### src/rtl/spi_target_regs.sv
// SPI mode-0 target with a small byte-addressed register bank.
// The SPI pins are oversampled by clk; commands WRITE (02), READ (03) and
// ID (9F) are decoded, and MISO is driven from a registered shift path.
module spi_target_regs #(
   parameter int          ADDR_W  = 4,
   parameter logic [7:0]  ID_BYTE = 8'hA5
) (
   input  logic              clk,
   input  logic              rst,
   input  logic              spi_cs_n,
   input  logic              spi_sclk,
   input  logic              spi_mosi,
   output logic              spi_miso,
   input  logic [ADDR_W-1:0] loc_addr,
   output logic [7:0]        loc_rdata,
   output logic              wr_stb,
   output logic [ADDR_W-1:0] wr_addr,
   output logic [7:0]        wr_data,
   output logic              busy
);

   localparam int DEPTH = 2 ** ADDR_W;

   localparam logic [2:0] S_IDLE   = 3'd0;
   localparam logic [2:0] S_CMD    = 3'd1;
   localparam logic [2:0] S_ADDR   = 3'd2;
   localparam logic [2:0] S_WDATA  = 3'd3;
   localparam logic [2:0] S_RDATA  = 3'd4;
   localparam logic [2:0] S_IGNORE = 3'd5;

   // Synchronizer chains; index 1 is the synchronized level, index 2 the
   // previous level used for edge detection. CS/SCLK chains reset to 0 so
   // that a CS held low through reset never produces a falling edge: the
   // pin has to be seen high first.
   logic [2:0] cs_q;
   logic [2:0] sclk_q;
   logic [1:0] mosi_q;

   logic       sclk_rise;
   logic       sclk_fall;
   logic       cs_fall;
   logic       cs_rise;
   logic       mosi_bit;

   logic [2:0]        state_q,     state_d;
   logic [2:0]        bit_cnt_q,   bit_cnt_d;
   logic [ADDR_W-1:0] ptr_q,       ptr_d;
   logic              is_rd_q,     is_rd_d;
   logic              id_q,        id_d;
   logic              load_pend_q, load_pend_d;
   logic              miso_q,      miso_d;
   logic              busy_q,      busy_d;
   logic              wr_stb_q,    wr_stb_d;
   logic [ADDR_W-1:0] wr_addr_q,   wr_addr_d;
   logic [7:0]        wr_data_q,   wr_data_d;
   logic [7:0]        rx_sh_q,     rx_sh_d;
   logic [7:0]        tx_sh_q,     tx_sh_d;

   logic [7:0]        bank_q [DEPTH];
   logic              bank_we;
   logic              byte_done;
   logic [7:0]        rx_byte;
   logic [7:0]        tx_word;

   assign sclk_rise = sclk_q[1] & ~sclk_q[2];
   assign sclk_fall = ~sclk_q[1] & sclk_q[2];
   assign cs_fall   = ~cs_q[1] & cs_q[2];
   assign cs_rise   = cs_q[1] & ~cs_q[2];
   assign mosi_bit  = mosi_q[1];

   assign byte_done = sclk_rise && (bit_cnt_q == 3'd7);
   assign rx_byte   = {rx_sh_q[6:0], mosi_bit};
   assign tx_word   = id_q ? ID_BYTE : bank_q[ptr_q];

   assign spi_miso  = miso_q;
   assign busy      = busy_q;
   assign wr_stb    = wr_stb_q;
   assign wr_addr   = wr_addr_q;
   assign wr_data   = wr_data_q;
   assign loc_rdata = bank_q[loc_addr];

   // Pin synchronizers plus one extra stage for edge detection
   always_ff @(posedge clk) begin
      if (rst) begin
         cs_q   <= 3'b000;
         sclk_q <= 3'b000;
         mosi_q <= 2'b00;
      end else begin
         cs_q   <= {cs_q[1:0], spi_cs_n};
         sclk_q <= {sclk_q[1:0], spi_sclk};
         mosi_q <= {mosi_q[0], spi_mosi};
      end
   end

   // Protocol state machine and output next-state logic
   always_comb begin
      state_d     = state_q;
      bit_cnt_d   = bit_cnt_q;
      ptr_d       = ptr_q;
      is_rd_d     = is_rd_q;
      id_d        = id_q;
      load_pend_d = load_pend_q;
      miso_d      = miso_q;
      busy_d      = busy_q;
      wr_stb_d    = 1'b0;
      wr_addr_d   = wr_addr_q;
      wr_data_d   = wr_data_q;
      rx_sh_d     = rx_sh_q;
      tx_sh_d     = tx_sh_q;
      bank_we     = 1'b0;

      if (state_q == S_IDLE) begin
         miso_d = 1'b0;
         if (cs_fall) begin
            state_d     = S_CMD;
            bit_cnt_d   = 3'd0;
            busy_d      = 1'b1;
            id_d        = 1'b0;
            is_rd_d     = 1'b0;
            load_pend_d = 1'b0;
         end
      end else begin
         if (sclk_rise) begin
            rx_sh_d   = rx_byte;
            bit_cnt_d = bit_cnt_q + 3'd1;
         end

         case (state_q)
            S_CMD: begin
               if (byte_done) begin
                  case (rx_byte)
                     8'h02: begin
                        is_rd_d = 1'b0;
                        state_d = S_ADDR;
                     end
                     8'h03: begin
                        is_rd_d = 1'b1;
                        state_d = S_ADDR;
                     end
                     8'h9F: begin
                        id_d        = 1'b1;
                        load_pend_d = 1'b1;
                        state_d     = S_RDATA;
                     end
                     default: state_d = S_IGNORE;
                  endcase
               end
            end
            S_ADDR: begin
               if (byte_done) begin
                  ptr_d = rx_byte[ADDR_W-1:0];
                  if (is_rd_q) begin
                     load_pend_d = 1'b1;
                     state_d     = S_RDATA;
                  end else begin
                     state_d = S_WDATA;
                  end
               end
            end
            S_WDATA: begin
               if (byte_done) begin
                  bank_we   = 1'b1;
                  wr_stb_d  = 1'b1;
                  wr_addr_d = ptr_q;
                  wr_data_d = rx_byte;
                  ptr_d     = ptr_q + ADDR_W'(1);
               end
            end
            S_RDATA: begin
               // The first falling edge after a completed byte loads the
               // next outgoing byte; every other falling edge shifts.
               if (byte_done) begin
                  load_pend_d = 1'b1;
               end
               if (sclk_fall) begin
                  if (load_pend_q) begin
                     tx_sh_d     = tx_word;
                     miso_d      = tx_word[7];
                     ptr_d       = ptr_q + ADDR_W'(1);
                     load_pend_d = 1'b0;
                  end else begin
                     miso_d  = tx_sh_q[6];
                     tx_sh_d = {tx_sh_q[6:0], 1'b0};
                  end
               end
            end
            default: miso_d = 1'b0;
         endcase

         // CS release ends any transaction; a partial byte is dropped
         if (cs_rise) begin
            state_d     = S_IDLE;
            busy_d      = 1'b0;
            bit_cnt_d   = 3'd0;
            miso_d      = 1'b0;
            load_pend_d = 1'b0;
         end
      end
   end

   // Control and output registers
   always_ff @(posedge clk) begin
      if (rst) begin
         state_q     <= S_IDLE;
         bit_cnt_q   <= 3'd0;
         ptr_q       <= '0;
         is_rd_q     <= 1'b0;
         id_q        <= 1'b0;
         load_pend_q <= 1'b0;
         miso_q      <= 1'b0;
         busy_q      <= 1'b0;
         wr_stb_q    <= 1'b0;
         wr_addr_q   <= '0;
         wr_data_q   <= 8'h00;
      end else begin
         state_q     <= state_d;
         bit_cnt_q   <= bit_cnt_d;
         ptr_q       <= ptr_d;
         is_rd_q     <= is_rd_d;
         id_q        <= id_d;
         load_pend_q <= load_pend_d;
         miso_q      <= miso_d;
         busy_q      <= busy_d;
         wr_stb_q    <= wr_stb_d;
         wr_addr_q   <= wr_addr_d;
         wr_data_q   <= wr_data_d;
      end
   end

   // Shift registers carry only data and need no reset
   always_ff @(posedge clk) begin
      rx_sh_q <= rx_sh_d;
      tx_sh_q <= tx_sh_d;
   end

   // Register bank, cleared by reset, written one byte per SPI data byte
   always_ff @(posedge clk) begin
      if (rst) begin
         for (int i = 0; i < DEPTH; i++) begin
            bank_q[i] <= 8'h00;
         end
      end else if (bank_we) begin
         bank_q[ptr_q] <= rx_byte;
      end
   end

endmodule

### config.mk
export PLATFORM = ihp-sg13g2
export DESIGN_NAME = spi_target_regs
export DESIGN_NICKNAME = d
export VERILOG_FILES = /design/src/rtl/spi_target_regs.sv
export SDC_FILE = /design/constraint.sdc
export NUM_CORES = 1
export LEC_CHECK = 0
export BUFFER_PORTS_ARGS = -buffer_cell sg13g2_buf_2
export CAP_MARGIN = 20
export CORE_MARGIN = 24
export CORE_UTILIZATION = 50
export CTS_CLUSTER_DIAMETER = 50
export DETAILED_ROUTE_END_ITERATION = 8
export PLACE_DENSITY = 0.77
export SYNTH_ARGS = -nofsm -noshare
export SYNTH_HDL_FRONTEND = slang
export SYNTH_SLANG_ARGS = --single-unit
### constraint.sdc
create_clock -name clk -period 1.4 [get_ports clk]
set_clock_uncertainty 0.05 [all_clocks]
set_input_delay 0.21 -clock clk [delete_from_list [all_inputs] [get_ports clk]]
set_output_delay 0.21 -clock clk [all_outputs]
set_load 0.01 [all_outputs]
---- Word level (Yosys, flattened, before mapping) ----
Memories as Yosys holds them, arrays and structs flattened. A register that Yosys moved wholly into a read port is not among the register bits.
Cells that the tools add are included.
operators by class
  add/subtract/negate cells ............... 2
  equality and inequality tests ........... 17
  multiplexer cells ....................... 55
  bitwise operators ....................... 10
  reduce and logical (&&, ||, !) cells .... 26
operators with widths
  operator             number
  $mux 3               10
  $mux 1               29
  $mux 4               7
  $eq 8x2->1 const B   2
  $mux 8               2
  $ne 4x4->1 const B   4
  $pmux 3 s2           2
  $pmux 4 s3           1
  $reduce_and 4->1     3
  $reduce_and 6->1     2
  $ne 2x2->1 const B   5
  $reduce_bool 3->1    3
  $eq 8x8->1 const B   1
  $reduce_and 2->1     4
  $reduce_bool 2->1    4
  $reduce_or 8->1      1
  $mux 7               1
  $eq 3x2->1 const B   2
  $eq 3x3->1 const B   2
  $not 1->1            6
  $reduce_and 3->1     2
  $reduce_or 3->1      2
  $reduce_bool 5->1    1
  $add 4x1->4 const B  1
  other kinds (9)      13
word-level totals
  register bits after elaboration ......... 50
  bits in writable memories ............... 128
  bits of input ports ..................... 9
  output and inout port bits .............. 23
  word-level logic and storage cells ...... 128
  memories kept ........................... 1
memory list
  memory  words  bits a word  rd ports  clocked after Yosys merged registers in  write ports  line  text
  bank_q  16     8            2         1                                        16           59    logic [7:0] bank_q [DEPTH];

---- Logic depth before layout (Yosys ltp) ----
Gate-level depths: netlist of the first run.
  depth in word-level cells ............... 11
  gate-level depth with buffers ........... 10
  mapped depth without buffers ............ 5

---- Least setup slack after synthesis of the first run ----
No wires, ideal clock.
  path kind ............................... input to output
  start ................................... input loc_addr[0]
  end ..................................... output loc_rdata[0]
  arrival ................................. 1.100 ns
  required time ........................... 1.140 ns
  slack ................................... 0.040 ns
  stages on the path ...................... 4
  buffers on the path ..................... 2
  cells stage by stage .................... buf_1 -> buf_1 -> mux4_1 -> mux4_1
between the ends
  longest elaborated chain between the ends .. 1
RTL lines
  element             line  text
  start: declaration  14    input logic [ADDR_W-1:0] loc_addr,
  $mem_v2 16x8        --
  end: declaration    15    output logic [7:0] loc_rdata,
Every way passes these cells.

==> reports/results.tsv, run 1 <==
metric	value	unit
area of the multi-input gates	8870	µm²
vias in the first global route	8125	
Pwr per Cell Area	560	nW/µm²
worst r2r src	state_q[0]	
worst r2r dst	bank_q[3][0]	
max-fanout violation count	1	
#FFs+latches synth	182	
area delta synth->final	21.3	%
CTS sink cnt	182	
status	finished with violations	
Post-Route Utilization	62.6	%
sw frac	16.0	%
Lkg Pwr	1000	nW
synthesized instance count	974	
FF-to-FF setup slack	0.04	ns
clock-pin slew on the worst setup and hold paths	0.03	ns
DRC violation count after routing	0	
Final Hold Viols	0	
Int Power	10.8	mW
critical path type	flip-flop to primary output	
GR Util Metal2	21.9	%
Compound-Gate Fraction of Synth Area	6.08	%
Setup-failing EPs final	1	
number of fill cells	1811	
Mapped Area	19000	µm²
Avg Cell Area, Syn	19.5	µm²
XOR/XNOR share of the synthesized area	0	%
Worst Tran Pin Value	0.332	ns
Post-synth top flop	dfrbpq_1	
Die H	243	µm
nets	1317	
hold path depth	3	
final worst path period need	1.41	ns
first-pass GRT wire length	58.2	mm
Wirelength per Cell	29.2	µm
Setup Slack @ Placement	-0.0165	ns
n_diodes	0	
Clock Tree Root	buf_8	
GRT Metal3 Usage	13.4	%
startpoint types	flip-flop	
Max VDD drop	9090	µV
cell taking the most area after synthesis	dfrbpq_1	
drt via density	6.07	
share of layout cells above drive strength 1	15.3	%
n_taps	0	
Simple-Gate Fraction of Synth Area	17.0	%
largest net degree at the start of global routing	17	
Logic pwr share	4.5	%
chip width	243	µm
max-slew violations	0	
# port buffers	31	
sw power	2.06	mW
fmax	712	MHz
Core Region	36700	µm²
Final Wtd Congestion	0.489	
HP Class	input pin to flip-flop	
Starting DRT DRC Count	448	
worst hold start	rst	
GRT Util Overall	8.65	%
row count	50	
hpwl dp	28.8	mm
Vias	7986	
Starting Density	51.6	%
grt total ovfl	0	
relative slew slack	86.8	%
Most Crowded Layer GR	Metal2	
CTS Buf Count	49	
Setup TNS	-0.00532	ns
IO Pins	32	
top post-synthesis cells by area	dfrbpq_1, mux4_1, mux2_1	
register area share after synthesis	47.0	%
Max Cap Viol	0	
largest family of logic cells by synthesized area	multiplexers	
final worst path period share	100	%
drt first pass iters	5	
violated checks	max-fanout violations, negative setup slack	
WP data required	1.14	ns
initial antenna violation count	0	
Worst R2R Path Depth	8	
Final Worst Setup Slack	-0.00532	ns
DRT antenna net count	0	
crit path capture type	primary output	
GRT Metal4 Usage	0.193	%
Clock Latency Late Sink	0.38	ns
full die area	58900	µm²
Seq. cell area	8990	µm²
post-synthesis cell type count	32	
Yosys Warn Count	1	
Reg power frac	55.8	%
unrepaired setup endpoints after global routing	true	
CTS H-tree lvls	5	
clock share of power	39.7	%
CTS tree	built	
drt total wl	38.4	mm
post-synthesis mux area share	23.5	%
Worst Hold Endpoint	sclk_q[1]	
CTS max path bufs	3	
area share of the largest cell type after synthesis	47.0	%
worst endpoint data arrival time	1.15	ns
Worst Path Max Fanout	3	
## Yosys cell counts (3+ instances only)
library cell  count
or2_1             8
nand3_1          16
nand4_1           3
o21ai_1          82
nor2_1           23
buf_8            15
buf_1            53
or3_1             4
a22oi_1           4
nor4_1           11
mux4_1           64
buf_2            23
nor3_1           17
dfrbpq_1        182
nand2_2           3
buf_4            12
nor3_2            5
a21oi_1          31
nand2b_1         18
nor2b_1          97
nand3b_1          3
nor2_2            3
or4_1             4
and2_1            7
a221oi_1          4
inv_1            16
mux2_1          111
nand2_1         149
## final cells by class
| cell class | instances | share of cell area, % |
|---|---|---|
| clock inverters | 10 | 0.237 |
| flip-flops and latches | 182 | 39.1 |
| clock buffers | 49 | 6.54 |
| multi-input cells | 672 | 38.6 |
| tie cells | 182 | 5.74 |
| inverters | 16 | 0.379 |
| repair buffers | 205 | 9.42 |
## metrics by stage
| step | hold slack (ns) | cells | area [µm²] | total power [mW] |
|---|---|---|---|---|
| 2_1_floorplan | 0.196 | 1155 | 20300 | 7.64 |
| 3_3_place_gp | 0.199 | 1236 | 21100 | 7.78 |
| 3_5_place_dp | 0.204 | 1236 | 21100 | 7.79 |
| 4_1_cts | 0.0888 | 1300 | 22800 | 12.9 |
| 5_1_grt | 0.0943 | 1316 | 23000 | 13.2 |
| 6_report | 0.111 | 1316 | 23000 | 12.9 |
## cell families after synthesis
family | Yosys count
AOI/OAI and AO/OA | 123
buffers and inverters | 119
DFF | 182
muxes | 175
other | 1
and+or+nand+nor | 374
## critical path, stage by stage (launching register included)
cell,delay (ns)
dfrbpq_2,0.19
mux4_1,0.23
mux4_1,0.25
buf_2,0.11
## power by group through the flow
stage / Sequential (mW) / Clock, mW / Combinational [mW]
6_report: 7.18 / 5.12 / 0.583
2_1_floorplan: 7.21 / 0 / 0.431
3_5_place_dp: 7.24 / 0 / 0.556
3_3_place_gp: 7.23 / 0 / 0.549
5_1_grt: 7.18 / 5.37 / 0.633
4_1_cts: 7.17 / 5.14 / 0.563
## worst max-delay path by stage
stage                  start            end  slack (ns)  cells past startpoint
6_report       bank_q[15][0]   loc_rdata[0]      -0.005                      3
3_3_place_gp    bit_cnt_q[2]  bank_q[12][1]        0.02                      8
2_1_floorplan    loc_addr[0]   loc_rdata[0]        0.04                      4
4_1_cts        bank_q[15][0]   loc_rdata[0]       -0.03                      3
3_5_place_dp    bit_cnt_q[2]  bank_q[12][6]       -0.02                      8
5_1_grt        bank_q[15][0]   loc_rdata[0]       -0.07                      3
## state kept, by name, indices dropped and copies added, names as in the netlist, 3 cells and up, named ones only
signal / flops
cs_q: 3
wr_data: 8
bit_cnt_q: 3
tx_sh_q: 7
bank_q: 128
sclk_q: 3
wr_addr: 4
rx_sh_q: 7
state_q: 3
ptr_q: 4
## cells in the final DEF, fill, tap and decap left out, types with 39 or more instances in the layout
cell and count:
dfrbpq_2 39, dfrbpq_1 143, buf_2 55, tiehi 182, mux2_1 111, buf_8 60, mux4_1 64, nand2_1 148
o21ai_1 82, buf_1 109, nor2b_1 97
## metal layers
layer	part of all wire, %	wire length (µm)
Metal5	0.042	16
Metal4	4.0	1540
Metal3	43	16500
Metal2	53	20300
## repair_timing
item                                    CTS  global route
resized for setup                        15            39
pin swaps                                 0             5
endpoints found under the setup margin   14           115
hold buffers                              3             0
setup buffers                             2            16
hold endpoints to repair                  3             0
(Power assumes the default switching activity.)
==> run 2, diff against run 1 <==
--- a/config.mk
+++ b/config.mk
@@ -7,11 +7,13 @@
 export LEC_CHECK = 0
 export BUFFER_PORTS_ARGS = -buffer_cell sg13g2_buf_2
 export CAP_MARGIN = 20
+export CORE_ASPECT_RATIO = 1.25
 export CORE_MARGIN = 24
-export CORE_UTILIZATION = 50
+export CORE_UTILIZATION = 45
 export CTS_CLUSTER_DIAMETER = 50
 export DETAILED_ROUTE_END_ITERATION = 8
-export PLACE_DENSITY = 0.77
+export PLACE_DENSITY = 0.71
+export SKIP_LAST_GASP = 1
 export SYNTH_ARGS = -nofsm -noshare
 export SYNTH_HDL_FRONTEND = slang
 export SYNTH_SLANG_ARGS = --single-unit
==> run 2 against run 1 <==
Effect of this change: the run ends with max-fanout violations unresolved; largest cell class unchanged; utilization decreased by 7.7 points; via count is 2.2% lower; total power is 0.33% lower; sequential cell count unchanged; critical path depth stayed put; critical path type unchanged; non-clock buffer count fell by 10.
==> reports/results.tsv, run 2 (synthesis gave the netlist of run 1 again) <==
metric	value	unit
Largest register FFs	128	
FF-to-FF setup slack	0.06	ns
CTS sink cnt	182	
Post-Route Utilization	54.9	%
Final Worst Setup Slack	0.0211	ns
Setup-failing EPs final	0	
Worst Hold Endpoint	bank_q[4][5]	
first-pass GRT wire length	55.9	mm
unrepaired setup endpoints after global routing	true	
CTS H-tree lvls	5	
area delta synth->final	20.5	%
Max Cap Viol	0	
chip width	232	µm
n_taps	0	
final worst path period need	1.38	ns
clock-pin slew on the worst setup and hold paths	0.03	ns
Top Family by Delay on Critical Path	multiplexers	
Worst Path Max Fanout	3	
critical path type	flip-flop to primary output	
HP Class	input pin to flip-flop	
# port buffers	31	
Final Non-Filler Cells	1306	
Inst Count DP	1231	
crit path max-delay cell type	mux4_1	
worst r2r src	bit_cnt_q[2]	
Pwr per Cell Area	562	nW/µm²
drt total wl	36.7	mm
row count	60	
Setup TNS	0	ns
Setup Slack @ Placement	0.00878	ns
Wirelength per Cell	28.1	µm
Clock Latency Late Sink	0.37	ns
vias in the first global route	7824	
CTS Buf Count	49	
Power Total	12.8	mW
worst r2r dst	bank_q[6][2]	
worst hold slack	0.164	ns
fmax	725	MHz
DRT antenna net count	0	
Starting DRT DRC Count	359	
critical path cell sequence	mux4_1, mux4_1, buf_8	
Final Wtd Congestion	0.469	
CTS max path bufs	3	
status	finished with violations	
grt total ovfl	0	
crit-path max cell delay	0.23	ns
Die H	277	µm
initial antenna violation count	0	
full die area	64200	µm²
share of layout cells above drive strength 1	16.1	%
hpwl dp	28.0	mm
Lkg Pwr	1310	nW
WP data required	1.14	ns
Max VDD drop	33400	µV
startpoint types	flip-flop	
worst endpoint data arrival time	1.12	ns
max-fanout violation count	1	
violated checks	max-fanout violations	
max-slew violations	0	
Area after DPL	20900	µm²
DRC violation count after routing	0	
Reg with most FFs	bank_q	
drt first pass iters	4	
crit-path most repeated cell	mux4_1	
Vias	7812	
Worst R2R Path Depth	6	
IO Pins	32	
Starting Density	45.6	%
final worst path period share	98.5	%
worst hold start	rst	
relative slew slack	84.4	%
crit path capture type	primary output	
Worst Path Buf+Inv	1	
nets	1307	
commonest non-fill, non-tap cell in the layout	tiehi	
hold path depth	5	
Design Area, Final	22800	µm²
largest net degree at the start of global routing	17	
n_diodes	0	
commonest non-fill, non-tap cells in the layout	tiehi, nand2_1, dfrbpq_1	
GRT Util Overall	7.49	%
Worst Tran Pin Value	0.391	ns
CTS tree	built	
Final Hold Viols	0	
Core Region	41600	µm²
Clock Tree Root	buf_8	
drt via density	5.98	
-- run 2: cell types whose count changed in the layout (fill, tap and decap cells not counted), moves of 2 or more --
cell      delta
dfrbpq_1     -4
buf_2        +6
buf_8       -12
buf_1       -10
dfrbpq_2     +4
buf_4        +5
nand2_2      +2
nand2_1      -2
-- run 2: timing repair --
| action | 4_1_cts | 5_1_grt |
|---|---|---|
| hold buffers | 3 | 0 |
| setup buffers | 0 | 13 |
| endpoints found under the setup margin | 5 | 108 |
| hold endpoints to repair | 3 | 0 |
| resized for setup | 4 | 69 |
| pin swaps | 0 | 4 |
-- run 2: worst min-delay path, stage by stage --
cell and delay [ns]:
buf_2 0.08, nor4_2 0.06, and2_2 0.11, nand2_1 0.05
o21ai_1 0.04
-- run 2: how the worst max path moves through the flow --
stage | from | end | slack (ns) | depth (start not counted)
after global routing | bit_cnt_q[0] | bank_q[0][0] | -0.04 | 8
final | bank_q[1][1] | loc_rdata[1] | 0.02 | 3
after detailed placement | bit_cnt_q[2] | bank_q[12][4] | 0.009 | 7
after global placement | loc_addr[0] | loc_rdata[1] | 0.03 | 6
after floorplan | loc_addr[0] | loc_rdata[0] | 0.04 | 4
after CTS | bank_q[3][1] | loc_rdata[1] | 0.005 | 3
-- run 2: area by class of cell --
type,instances,area (µm²)
clock buffers,49,1500
clock inverters,10,54.4
fillers,2230,18800
inverters,16,87.1
multi-input cells,672,8880
flip-flops and latches,182,8990
tie cells,182,1320
repair buffers,195,1980
-- run 2: where the power goes --
group | internal, mW | switching (mW)
Sequential | 7.14 | 0.0382
Combinational | 0.259 | 0.306
Clock | 3.41 | 1.68
-- run 2: layer usage --
layer	wire length, µm	track usage (%)	up-vias
Metal4	1060	0	7
Metal2	20400	19.8	3530
Metal5	75	0	-
Metal1	-	-	4079
Metal3	15200	11.2	196
==> run 3, diff against run 2 <==
--- a/config.mk
+++ b/config.mk
@@ -7,7 +7,6 @@
 export LEC_CHECK = 0
 export BUFFER_PORTS_ARGS = -buffer_cell sg13g2_buf_2
 export CAP_MARGIN = 20
-export CORE_ASPECT_RATIO = 1.25
 export CORE_MARGIN = 24
 export CORE_UTILIZATION = 45
 export CTS_CLUSTER_DIAMETER = 50
==> run 3 against run 2 <==
Effect of this change: the flow still finishes with violations (max-fanout violations); die area down 0.19%; utilization up 1.2 points; worst hold slack worse by 0.046 ns; clock power about the same; sequential power about the same; fmax down 1.4%; combinational power about the same; via count up 2.1%; first-iteration DRC count up 5.6%; critical endpoint is now loc_rdata[2]; highest routed layer unchanged.
==> reports/results.tsv, run 3 (synthesis gave the netlist of run 1 again) <==
metric	value	unit
Reg power frac	55.8	%
Clock Tree Root	buf_8	
CTS sink cnt	182	
status	finished with violations	
vias in the first global route	8216	
Reg with most FFs	bank_q	
critical path cell sequence	mux4_1, mux4_1, buf_2	
commonest non-fill, non-tap cells in the layout	tiehi, nand2_1, dfrbpq_1	
fmax	715	MHz
Worst Path Buf+Inv	1	
Worst Tran Pin Value	0.420	ns
clock-pin slew on the worst setup and hold paths	0.03	ns
largest net degree at the start of global routing	17	
Setup TNS	0	ns
WL Metal2	19.9	mm
Lkg Pwr	1260	nW
drt total wl	38.8	mm
sw frac	15.9	%
full die area	64100	µm²
final worst path period need	1.40	ns
routed wl Metal3	17.6	mm
crit-path max cell delay	0.23	ns
HP Class	input pin to flip-flop	
number of fill cells	2168	
drt first pass iters	4	
startpoint types	flip-flop	
drt via density	6.01	
unrepaired setup endpoints after global routing	true	
DRT antenna net count	0	
sw power	2.05	mW
Final Hold Viols	0	
Area after DPL	21000	µm²
max-fanout violation count	1	
Pwr per Cell Area	558	nW/µm²
chip width	253	µm
Max VDD drop	13200	µV
area delta synth->final	21.6	%
DRC violation count after routing	0	
critical path type	flip-flop to primary output	
clock share of power	39.7	%
initial antenna violation count	0	
hpwl dp	29.4	mm
GRT Util Overall	7.89	%
Vias	7973	
crit path max-delay cell type	mux4_1	
Int Power	10.8	mW
Largest register FFs	128	
WL Metal4	1.31	mm
Core Region	41100	µm²
Logic pwr share	4.4	%
CTS H-tree lvls	5	
n_taps	0	
Clock Latency Late Sink	0.38	ns
Seq. cell area	8990	µm²
Die H	253	µm
worst endpoint data arrival time	1.14	ns
Setup-failing EPs final	0	
crit path capture type	primary output	
relative slew slack	83.3	%
share of layout cells above drive strength 1	15.5	%
WP data required	1.14	ns
first-pass GRT wire length	58.7	mm
Design Area, Final	23000	µm²
CTS Buf Count	49	
IO Pins	32	
violated checks	max-fanout violations	
CTS tree	built	
max-slew violations	0	
CTS max path bufs	3	
final worst path period share	99.9	%
Starting Density	46.2	%
row count	53	
commonest non-fill, non-tap cell in the layout	tiehi	
Worst Path Max Fanout	3	
Max Cap Viol	0	
area of the multi-input gates	8890	µm²
nets	1327	
crit-path most repeated cell	mux4_1	
Starting DRT DRC Count	379	
n_diodes	0	
Final Wtd Congestion	0.473	
# port buffers	31	
Wirelength per Cell	29.3	µm
Top Family by Delay on Critical Path	multiplexers	
grt total ovfl	0	
[run 3: cell count changes in the layout (fill, tap and decap cells not counted), moves of 2 or more]
cell / change
buf_1: +25
nand2_2: +2
nor2_2: -2
nand2_1: -2
nor2_1: +2
buf_2: -9
buf_8: +2
[run 3: layer usage]
layer	vias up	GRT usage, %	share of wire, %
Metal1	4119	-	-
Metal2	3676	18.9	51
Metal3	176	13.1	45
Metal4	2	0.141	3.4
Metal5	-	0	0.070
[run 3: per-stage QoR]
| stage | worst slack (ns) | hold slack, ns | utilization, % | total power [mW] | std cells |
|---|---|---|---|---|---|
| 5_1_grt | -0.0708 | 0.106 | 56.1 | 13.2 | 1326 |
| 2_1_floorplan | 0.0403 | 0.196 | - | 7.64 | 1155 |
| 3_3_place_gp | 0.0208 | 0.203 | 51.1 | 7.77 | 1237 |
| 6_report | 0.00134 | 0.119 | 56.1 | 12.9 | 1326 |
| 4_1_cts | -0.0416 | 0.0813 | 55.2 | 12.9 | 1302 |
| 3_5_place_dp | -0.0270 | 0.205 | 51.1 | 7.77 | 1237 |
[run 3: tightest hold or removal path, delay by kind of cell]
kind,cells,cell delay (ns)
buf+inv,2,0.23
compound gates,1,0.06
[run 3: worst paths after layout]
kind | start | to | slack, ns | cells after the start
worst max register to register | bit_cnt_q[1] | bank_q[1][5] | 0.04 | 8
worst min register to register | cs_q[0] | cs_q[1] | 0.21 | 1
worst max-delay path | bank_q[12][2] | loc_rdata[2] | 0.001 | 3
worst min-delay path | rst | ptr_q[1] | 0.12 | 3
[run 3: final cells by class]
type	instances	area share [%]
inverters	16	0.378
multi-input cells	672	38.6
tie cells	182	5.73
clock buffers	49	6.53
repair buffers	215	9.50
clock inverters	10	0.236
flip-flops and latches	182	39.0
[run 3: repair_timing]
item / in CTS / in global routing
endpoints found under the setup margin: 24 / 76
pin swaps: 0 / 8
endpoints found under the hold margin: 3 / 0
setup buffers: 3 / 24
hold buffers: 3 / 0
resized for setup: 14 / 57
[run 3: power by group through the flow]
stage | logic, mW | clock network, mW | registers (mW)
after global placement | 0.534 | 0 | 7.23
after floorplan | 0.431 | 0 | 7.21
after global routing | 0.616 | 5.38 | 7.18
after detailed placement | 0.541 | 0 | 7.23
after CTS | 0.548 | 5.14 | 7.17
final | 0.568 | 5.11 | 7.18
